--- src/rtl/pc_sequencer_pkg.sv ---
// Shared CPU definitions: sequencer state encoding, default PC stride and the
// 32-bit instruction layout {opcode, arg1, arg2, result}.
package pc_sequencer_pkg;

  typedef enum logic [1:0] {
    ST_IDLE   = 2'd0,
    ST_FETCH  = 2'd1,
    ST_ISSUE  = 2'd2,
    ST_HALTED = 2'd3
  } seq_state_t;

  localparam int PC_STEP = 4;

  localparam int OPCODE_MSB = 31;
  localparam int OPCODE_LSB = 24;
  localparam int ARG1_MSB   = 23;
  localparam int ARG1_LSB   = 16;
  localparam int ARG2_MSB   = 15;
  localparam int ARG2_LSB   = 8;
  localparam int RESULT_MSB = 7;
  localparam int RESULT_LSB = 0;

  typedef struct packed {
    logic [OPCODE_MSB-OPCODE_LSB:0] opcode;
    logic [ARG1_MSB-ARG1_LSB:0]     arg1;
    logic [ARG2_MSB-ARG2_LSB:0]     arg2;
    logic [RESULT_MSB-RESULT_LSB:0] result;
  } instr_t;

endpackage

--- src/rtl/pc_sequencer.sv ---
// Program-counter sequencer: fetches one instruction at a time, holds it for
// decode until exec_done, then steps, jumps or halts.
module pc_sequencer
  import pc_sequencer_pkg::*;
#(
  parameter int                ADDR_W   = 8,
  parameter int                PC_STEP  = pc_sequencer_pkg::PC_STEP,
  parameter logic [ADDR_W-1:0] RESET_PC = '0
) (
  input  logic              clk,
  input  logic              rst_n,
  input  logic              en,
  output logic              imem_req,
  output logic [ADDR_W-1:0] imem_addr,
  input  logic              imem_ready,
  input  logic [31:0]       imem_data,
  output logic [31:0]       instr,
  output logic              instr_valid,
  input  logic              exec_done,
  input  logic              is_cond,
  input  logic              take,
  input  logic              halt,
  output logic [ADDR_W-1:0] pc,
  output logic              halted,
  output seq_state_t        dbg_state
);

  // Handshakes: imem_data is captured on any FETCH cycle with imem_ready=1;
  // instr is consumed on any ISSUE cycle with exec_done=1. Both are level
  // valid/ready pairs with no combinational path from input to output.

  seq_state_t        r_state;
  seq_state_t        w_state_nxt;
  logic [ADDR_W-1:0] r_pc;
  logic [ADDR_W-1:0] w_pc_nxt;
  logic [ADDR_W-1:0] w_pc_inc;
  logic [ADDR_W-1:0] w_target;
  instr_t            r_instr;

  assign w_pc_inc = r_pc + ADDR_W'(PC_STEP);
  // Jump target is the low ADDR_W bits of the instruction (the result byte).
  assign w_target = ADDR_W'(r_instr);

  always_comb begin
    w_state_nxt = r_state;
    w_pc_nxt    = r_pc;
    case (r_state)
      ST_IDLE: begin
        if (en) w_state_nxt = ST_FETCH;
      end
      ST_FETCH: begin
        if (imem_ready) w_state_nxt = ST_ISSUE;
      end
      ST_ISSUE: begin
        if (exec_done) begin
          if (halt) begin
            w_state_nxt = ST_HALTED;
          end else begin
            w_pc_nxt    = (is_cond && take) ? w_target : w_pc_inc;
            w_state_nxt = en ? ST_FETCH : ST_IDLE;
          end
        end
      end
      ST_HALTED: begin
        w_state_nxt = ST_HALTED;
      end
      default: begin
        w_state_nxt = ST_IDLE;
      end
    endcase
  end

  always_ff @(posedge clk or negedge rst_n) begin
    if (!rst_n) begin
      r_state <= ST_IDLE;
      r_pc    <= RESET_PC;
      r_instr <= '0;
    end else begin
      r_state <= w_state_nxt;
      r_pc    <= w_pc_nxt;
      if (r_state == ST_FETCH && imem_ready) r_instr <= imem_data;
    end
  end

  assign imem_req    = (r_state == ST_FETCH);
  assign instr_valid = (r_state == ST_ISSUE);
  assign halted      = (r_state == ST_HALTED);
  assign imem_addr   = r_pc;
  assign pc          = r_pc;
  assign instr       = r_instr;
  assign dbg_state   = r_state;

endmodule

--- config.mk ---
export PLATFORM = asap7
export DESIGN_NAME = pc_sequencer
export DESIGN_NICKNAME = d
export VERILOG_FILES = /design/src/rtl/pc_sequencer_pkg.sv /design/src/rtl/pc_sequencer.sv
export SDC_FILE = /design/constraint.sdc
export NUM_CORES = 1
export LEC_CHECK = 0
export BUFFER_PORTS_ARGS = -buffer_cell BUFx2_ASAP7_75t_R
export CAP_MARGIN = 20
export CORE_MARGIN = 1.5
export CORE_UTILIZATION = 25
export CORNER = WC
export DETAILED_ROUTE_END_ITERATION = 8
export PLACE_DENSITY = 0.47
export SYNTH_ARGS = -nofsm -noshare
export SYNTH_HDL_FRONTEND = slang
export SYNTH_SLANG_ARGS = --single-unit
--- constraint.sdc ---
# times in ps, capacitances in fF
create_clock -name clk -period 460 [get_ports clk]
set_clock_uncertainty 5 [all_clocks]
set_input_delay 92 -clock clk [delete_from_list [all_inputs] [get_ports clk]]
set_output_delay 92 -clock clk [all_outputs]
set_load 1 [all_outputs]
==> impl_metrics.csv, run 1 <==
group,metric,value,unit
timing,tns,0,ps
cts,cts_resized,0,
yosys,synth_top_area_cell,"DFFASRHQNx1",
cts,htreeDepth,2,
timing,min_period,405.7,ps
power_and_ir_drop,p_leak,0.3714,uW
detailed_routing,drc_errors,0,
yosys,syn-instance-count,214,
cts,cts_root_buf,"BUFx4",
cts,numCtsBuffers,5,
timing,max_freq,2465,MHz
yosys,ys_seq_elements,42,
worst_setup_path,critPathRequiredTime,363,ps
placed_design,gp_congestion,0.5339,
yosys,ys_warn_count,1,
timing,post-route-period-util,0.8819,
cts,cts_tree,"built",
power_and_ir_drop,powerDensity,9809,nW/um^2
cts,clk_latency,80,ps
yosys,synth_area,30.68,um^2
detailed_routing,drt_iter0_markers,74,
timing,drv_slew,0,
yosys,synth_top_area_frac,0.5190,
timing,worstMarginPinSlew,128.8,ps
job,cap_violations,0,
global_routing,grt_max_degree,43,
global_routing,grt_pass1_wl,1083,um
yosys,ys_types,27,
worst_setup_path,reg2reg_slack,82,ps
timing,slew_headroom,0.5974,
detailed_routing,detail_route.wl_per_cell,1.693,um
cells_and_area,fillers,632,
worst_setup_path,crit_path_max_fanout,6,
placed_design,port_buffers,92,
die,initial_core_util,0.2578,
detailed_routing,routed_via_density,5.202,
cells_and_area,syn_to_final_growth,31.56,%
global_routing,grt_use_total,0.04402,
worst_hold_path,hold_path.class,"input pin to asynchronous set/reset pin",
worst_setup_path,worstSetupPathType,"register to output port",
cts,clockBufferDepth,2,
die,rows,40,
die,core,119.0,um^2
power_and_ir_drop,power,395.9,uW
cts,ctsHoldBuffers,0,
global_routing,grt.overflow.total,0,
cts,clock_sinks,42,
worst_setup_path,rr_startpoint,"dbg_state[0]",
worst_setup_path,r2r_end,"w_target[7]",
detailed_routing,vias,2185,
detailed_routing,antenna_left,0,
power_and_ir_drop,ir_drop,2.619,mV
yosys,synth_area_leaders,"DFFASRHQNx1 52%, NOR2x1 10%, AO21x2 9.3%, INVx1 6.3%, AO21x1 4.3%",
yosys,syn_area_per_cell,0.1433,um^2
cells_and_area,diodes,0,
cts,postCtsSetupRepairBufs,0,
run_status,status,"complete, no violations",
worst_setup_path,worstPathArrival,309,ps
timing,setup_violations,0,
timing,rsz0062_at_grt,"false",
detailed_routing,wl,711,um
cells_and_area,drive_gt1_frac,0.4294,
detailed_routing,drt_pre_antenna_iters,2,
die,die-height,14.08,um
worst_setup_path,ff2ff_path_depth,4,
cts,clk_pin_slew,34,ps
yosys,ys_seq_area_frac,0.5190,
die,die_x,14.08,um
die,ios,93,
timing,finalHoldViolations,0,
placed_design,dp_hpwl,567,um
cells_and_area,seq_area,15.92,um^2
cells_and_area,fin_nets,380,
die,dieArea,198.2,um^2
cells_and_area,multi_input_area,10.45,um^2
worst_setup_path,worstSetupEndpointType,"output port",
global_routing,grt_pass1_vias,2073,
worst_setup_path,cp-start-kind,"register",
-- layer usage --
layer	up-vias	routed length (um)	global-route usage
M7	-	0	0
M1	866	-	-
M6	0	0	0
M5	0	61	0.02675
M3	122	311	0.07998
M2	1138	277	0.09157
M4	59	61	0.02004
-- sequential cells by signal (all words and copies together), names as in the netlist --
register,flops
w_target,8
dbg_state,2
imem_addr,8
instr,24
-- power by group --
part	switching (uW)	internal, uW	total, uW	leakage, uW
clock	25.2	18.7	43.9	0.0101
sequential	31.4	142	174	0.101
combinational	70.8	107	178	0.260
-- worst max-delay path, stage by stage (launching register included) --
cell	delay, ps
DFFASRHQNx1	132
INVx4	28
AND2x2	37
BUFx2	30
-- kinds of logic (layout without fill, tap and decap cells) --
group,Yosys count,in the layout,synth area share
DFF,42,42,0.5190
other,1,42,0.001426
AOI/OAI and AO/OA,60,60,0.2020
and+or+nand+nor,48,48,0.1388
buffers and inverters,63,148,0.1388
-- placed cells by master (no fill, tap or decap), drive strengths merged --
cell | synthesis | routed
AND2 | 4 | 4
AND3 | 2 | 2
AND4 | 1 | 1
AO21 | 43 | 43
AO22 | 3 | 3
AO32 | 2 | 2
AOI21 | 2 | 2
AOI22 | 2 | 2
BUF | 17 | 102
DFFASRHQN | 42 | 42
INV | 46 | 46
NAND2 | 2 | 2
NOR2 | 35 | 35
OA21 | 6 | 6
OA211 | 1 | 1
OAI21 | 1 | 1
OR3 | 2 | 2
OR4 | 2 | 2
TIEHI | 1 | 42
-- cell type report --
class	count	share of cell area
sequential	42	0.3945
multi-input combinational	108	0.2590
timing repair buffer	95	0.1749
tap	80	0.05780
inverter	46	0.05202
tie	42	0.04552
clock buffer	7	0.01626
-- cell usage after synthesis --
master	n
INVx1	44
DFFASRHQNx1	42
NOR2x1	35
AO21x2	28
AO21x1	15
BUFx2	8
OA21x2	6
AND2x2	4
BUFx12f	4
BUFx3	3
AO22x2	2
AO32x1	2
AOI21x1	2
AOI22x1	2
INVx4	2
NAND2x1	2
OR3x1	2
OR4x1	2
AND3x1	1
AND3x2	1
AND4x1	1
AO22x1	1
BUFx4f	1
BUFx6f	1
OA211x2	1
OAI21x1	1
TIEHIx1	1
-- worst max path at each step --
stage	from	to	slack, ps	depth (start not counted)
2_1_floorplan	dbg_state[0]	instr[15]	115	5
3_3_place_gp	dbg_state[1]	imem_addr[0]	93	4
3_5_place_dp	dbg_state[1]	imem_addr[1]	90	4
4_1_cts	dbg_state[1]	instr_valid	50	3
5_1_grt	dbg_state[1]	instr_valid	39	3
6_report	dbg_state[1]	instr_valid	54	3
-- through the flow --
step | std cells | utilization | setup slack, ps | cell area (um^2) | hold slack [ps]
detailed placement | 413 | 0.3337 | 89.70 | 39.70 | 88.93
global route | 420 | 0.3392 | 39.07 | 40.36 | 13.93
finish | 420 | 0.3392 | 54.35 | 40.36 | 15.66
floorplan | 255 | - | 115.4 | 32.47 | 58.75
global placement | 413 | 0.3337 | 92.99 | 39.70 | 90.62
CTS | 420 | 0.3392 | 49.86 | 40.36 | 16.50
Power figures use the tool's default switching activity.
==> inputs of run 2 (changes only) <==
- CELL_PAD_IN_SITES_DETAIL_PLACEMENT: unset -> 0
- CELL_PAD_IN_SITES_GLOBAL_PLACEMENT: unset -> 1
- PLACE_DENSITY: 0.47 -> 0.57
==> impl_metrics.csv, run 2 (synthesis results as in run 1) <==
group,metric,value,unit
cts,clk_pin_slew,36,ps
power_and_ir_drop,ir_drop,2.873,mV
die,die-height,14.08,um
timing,post-route-period-util,0.8837,
detailed_routing,wl,717,um
cts,clockBufferDepth,2,
timing,drv_slew,0,
global_routing,grt_pass1_vias,2206,
cells_and_area,fin_nets,380,
worst_setup_path,worstSetupPathType,"register to output port",
cts,clock_sinks,42,
worst_hold_path,hold_path.class,"input pin to asynchronous set/reset pin",
placed_design,place_inst,413,
job,cap_violations,0,
die,dieArea,198.2,um^2
global_routing,grt_max_degree,41,
cells_and_area,final_common_cell,"BUFx2",
timing,max_freq,2460,MHz
global_routing,grt_use_total,0.04370,
die,rows,40,
die,initial_core_util,0.2578,
worst_setup_path,crit_path_max_fanout,6,
power_and_ir_drop,powerDensity,9933,nW/um^2
cells_and_area,drive_gt1_frac,0.4294,
global_routing,grt_pass1_wl,1092,um
detailed_routing,drt_pre_antenna_iters,2,
placed_design,place_ws,82.86,ps
detailed_routing,drt_iter0_markers,49,
die,die_x,14.08,um
cells_and_area,largest_reg_flops,24,
worst_setup_path,cp-start-kind,"register",
timing,final.setup.worst_slack,53.52,ps
worst_setup_path,crit_slowest_cell,"DFFASRHQNx1",
placed_design,dpl_cell_area,39.64,um^2
cts,cts_tree,"built",
worst_setup_path,cp_cell_sequence,"INVx4 -> AND2x2 -> BUFx2",
power_and_ir_drop,power,401.3,uW
detailed_routing,antenna_left,0,
cts,cts_root_buf,"BUFx4",
cts,htreeDepth,2,
die,ios,93,
die,core,119.0,um^2
detailed_routing,routed_via_density,5.350,
cts,postCtsSetupRepairBufs,0,
cts,cts_resized,0,
timing,min_period,406.5,ps
power_and_ir_drop,p_leak,0.3717,uW
detailed_routing,vias,2247,
worst_setup_path,cp_top_family,"flip-flops",
timing,tns,0,ps
cts,numCtsBuffers,5,
timing,slew_headroom,0.5765,
timing,finalHoldViolations,0,
worst_setup_path,cp.buffers_inverters,2,
worst_setup_path,critPathRequiredTime,363,ps
global_routing,grt.overflow.total,0,
timing,worstMarginPinSlew,135.5,ps
cells_and_area,syn_to_final_growth,31.70,%
worst_setup_path,worstSetupEndpointType,"output port",
timing,setup_violations,0,
placed_design,gp_congestion,0.5213,
cells_and_area,diodes,0,
timing,rsz0062_at_grt,"false",
placed_design,dp_hpwl,562.3,um
cells_and_area,layout_common_cells,"92 x BUFx2, 44 x INVx1, 42 x DFFASRHQNx1, 42 x TIEHIx1, 35 x NOR2x1",
cts,ctsHoldBuffers,0,
worst_setup_path,worstPathArrival,309,ps
detailed_routing,drc_errors,0,
worst_setup_path,max_stage_delay,134,ps
detailed_routing,detail_route.wl_per_cell,1.707,um
placed_design,port_buffers,92,
cells_and_area,final_area,40.40,um^2
run_status,status,"complete, no violations",
cells_and_area,finalNonFillerCells,420,
cts,clk_latency,81,ps
-- run 2: cell types whose count changed in the layout (fill, tap and decap cells not counted), sizes merged --
| cell | delta |
|---|---|
| BUF | -1 |
| INV | +1 |
-- run 2: per-stage QoR --
step             util  hold WS (ps)
2_1_floorplan       -         58.75
3_3_place_gp   0.3332         89.61
3_5_place_dp   0.3332         88.76
4_1_cts        0.3396         17.29
5_1_grt        0.3396         14.56
6_report       0.3396         15.50
-- run 2: power breakdown --
part           switching, uW  leakage [uW]  internal [uW]
Clock                   27.3        0.0126           21.8
Sequential              31.5         0.101            142
Combinational           71.1         0.258            107
-- run 2: final cells by class --
class	count	area [um^2]
clock buffers	6	0.6853
clock inverters	1	0.07290
fillers	656	78.57
inverters	46	2.100
multi-input cells	108	10.45
flip-flops and latches	42	15.92
well taps	80	2.333
tie cells	42	1.837
repair buffers	95	6.998
-- run 2: worst paths after layout --
path | cells after the start | endpoint | startpoint | slack (ps)
min reg2reg | 1 | imem_addr[5] | imem_addr[5] | 89
max | 3 | instr_valid | dbg_state[1] | 54
min in group clk | 2 | w_target[5] | imem_data[5] | 32
min | 1 | instr[12] | rst_n | 16
max reg2reg | 4 | instr[20] | dbg_state[0] | 69
max in group asynchronous | 2 | instr[13] | rst_n | 294
-- run 2: worst register-to-register path: stages, from the launching register on --
cell,delay [ps]
DFFASRHQNx1,137
INVx4,29
AND3x2,48
BUFx5,69
AO21x2,78
-- run 2: routing by layer --
| metal | vias up | wire [um] | track usage |
|---|---|---|---|
| M7 | - | 0 | 0 |
| M5 | 0 | 72 | 0.02901 |
| M3 | 138 | 299 | 0.07555 |
| M6 | 0 | 0 | 0 |
| M2 | 1183 | 282 | 0.09224 |
| M1 | 866 | - | - |
| M4 | 60 | 64 | 0.02105 |
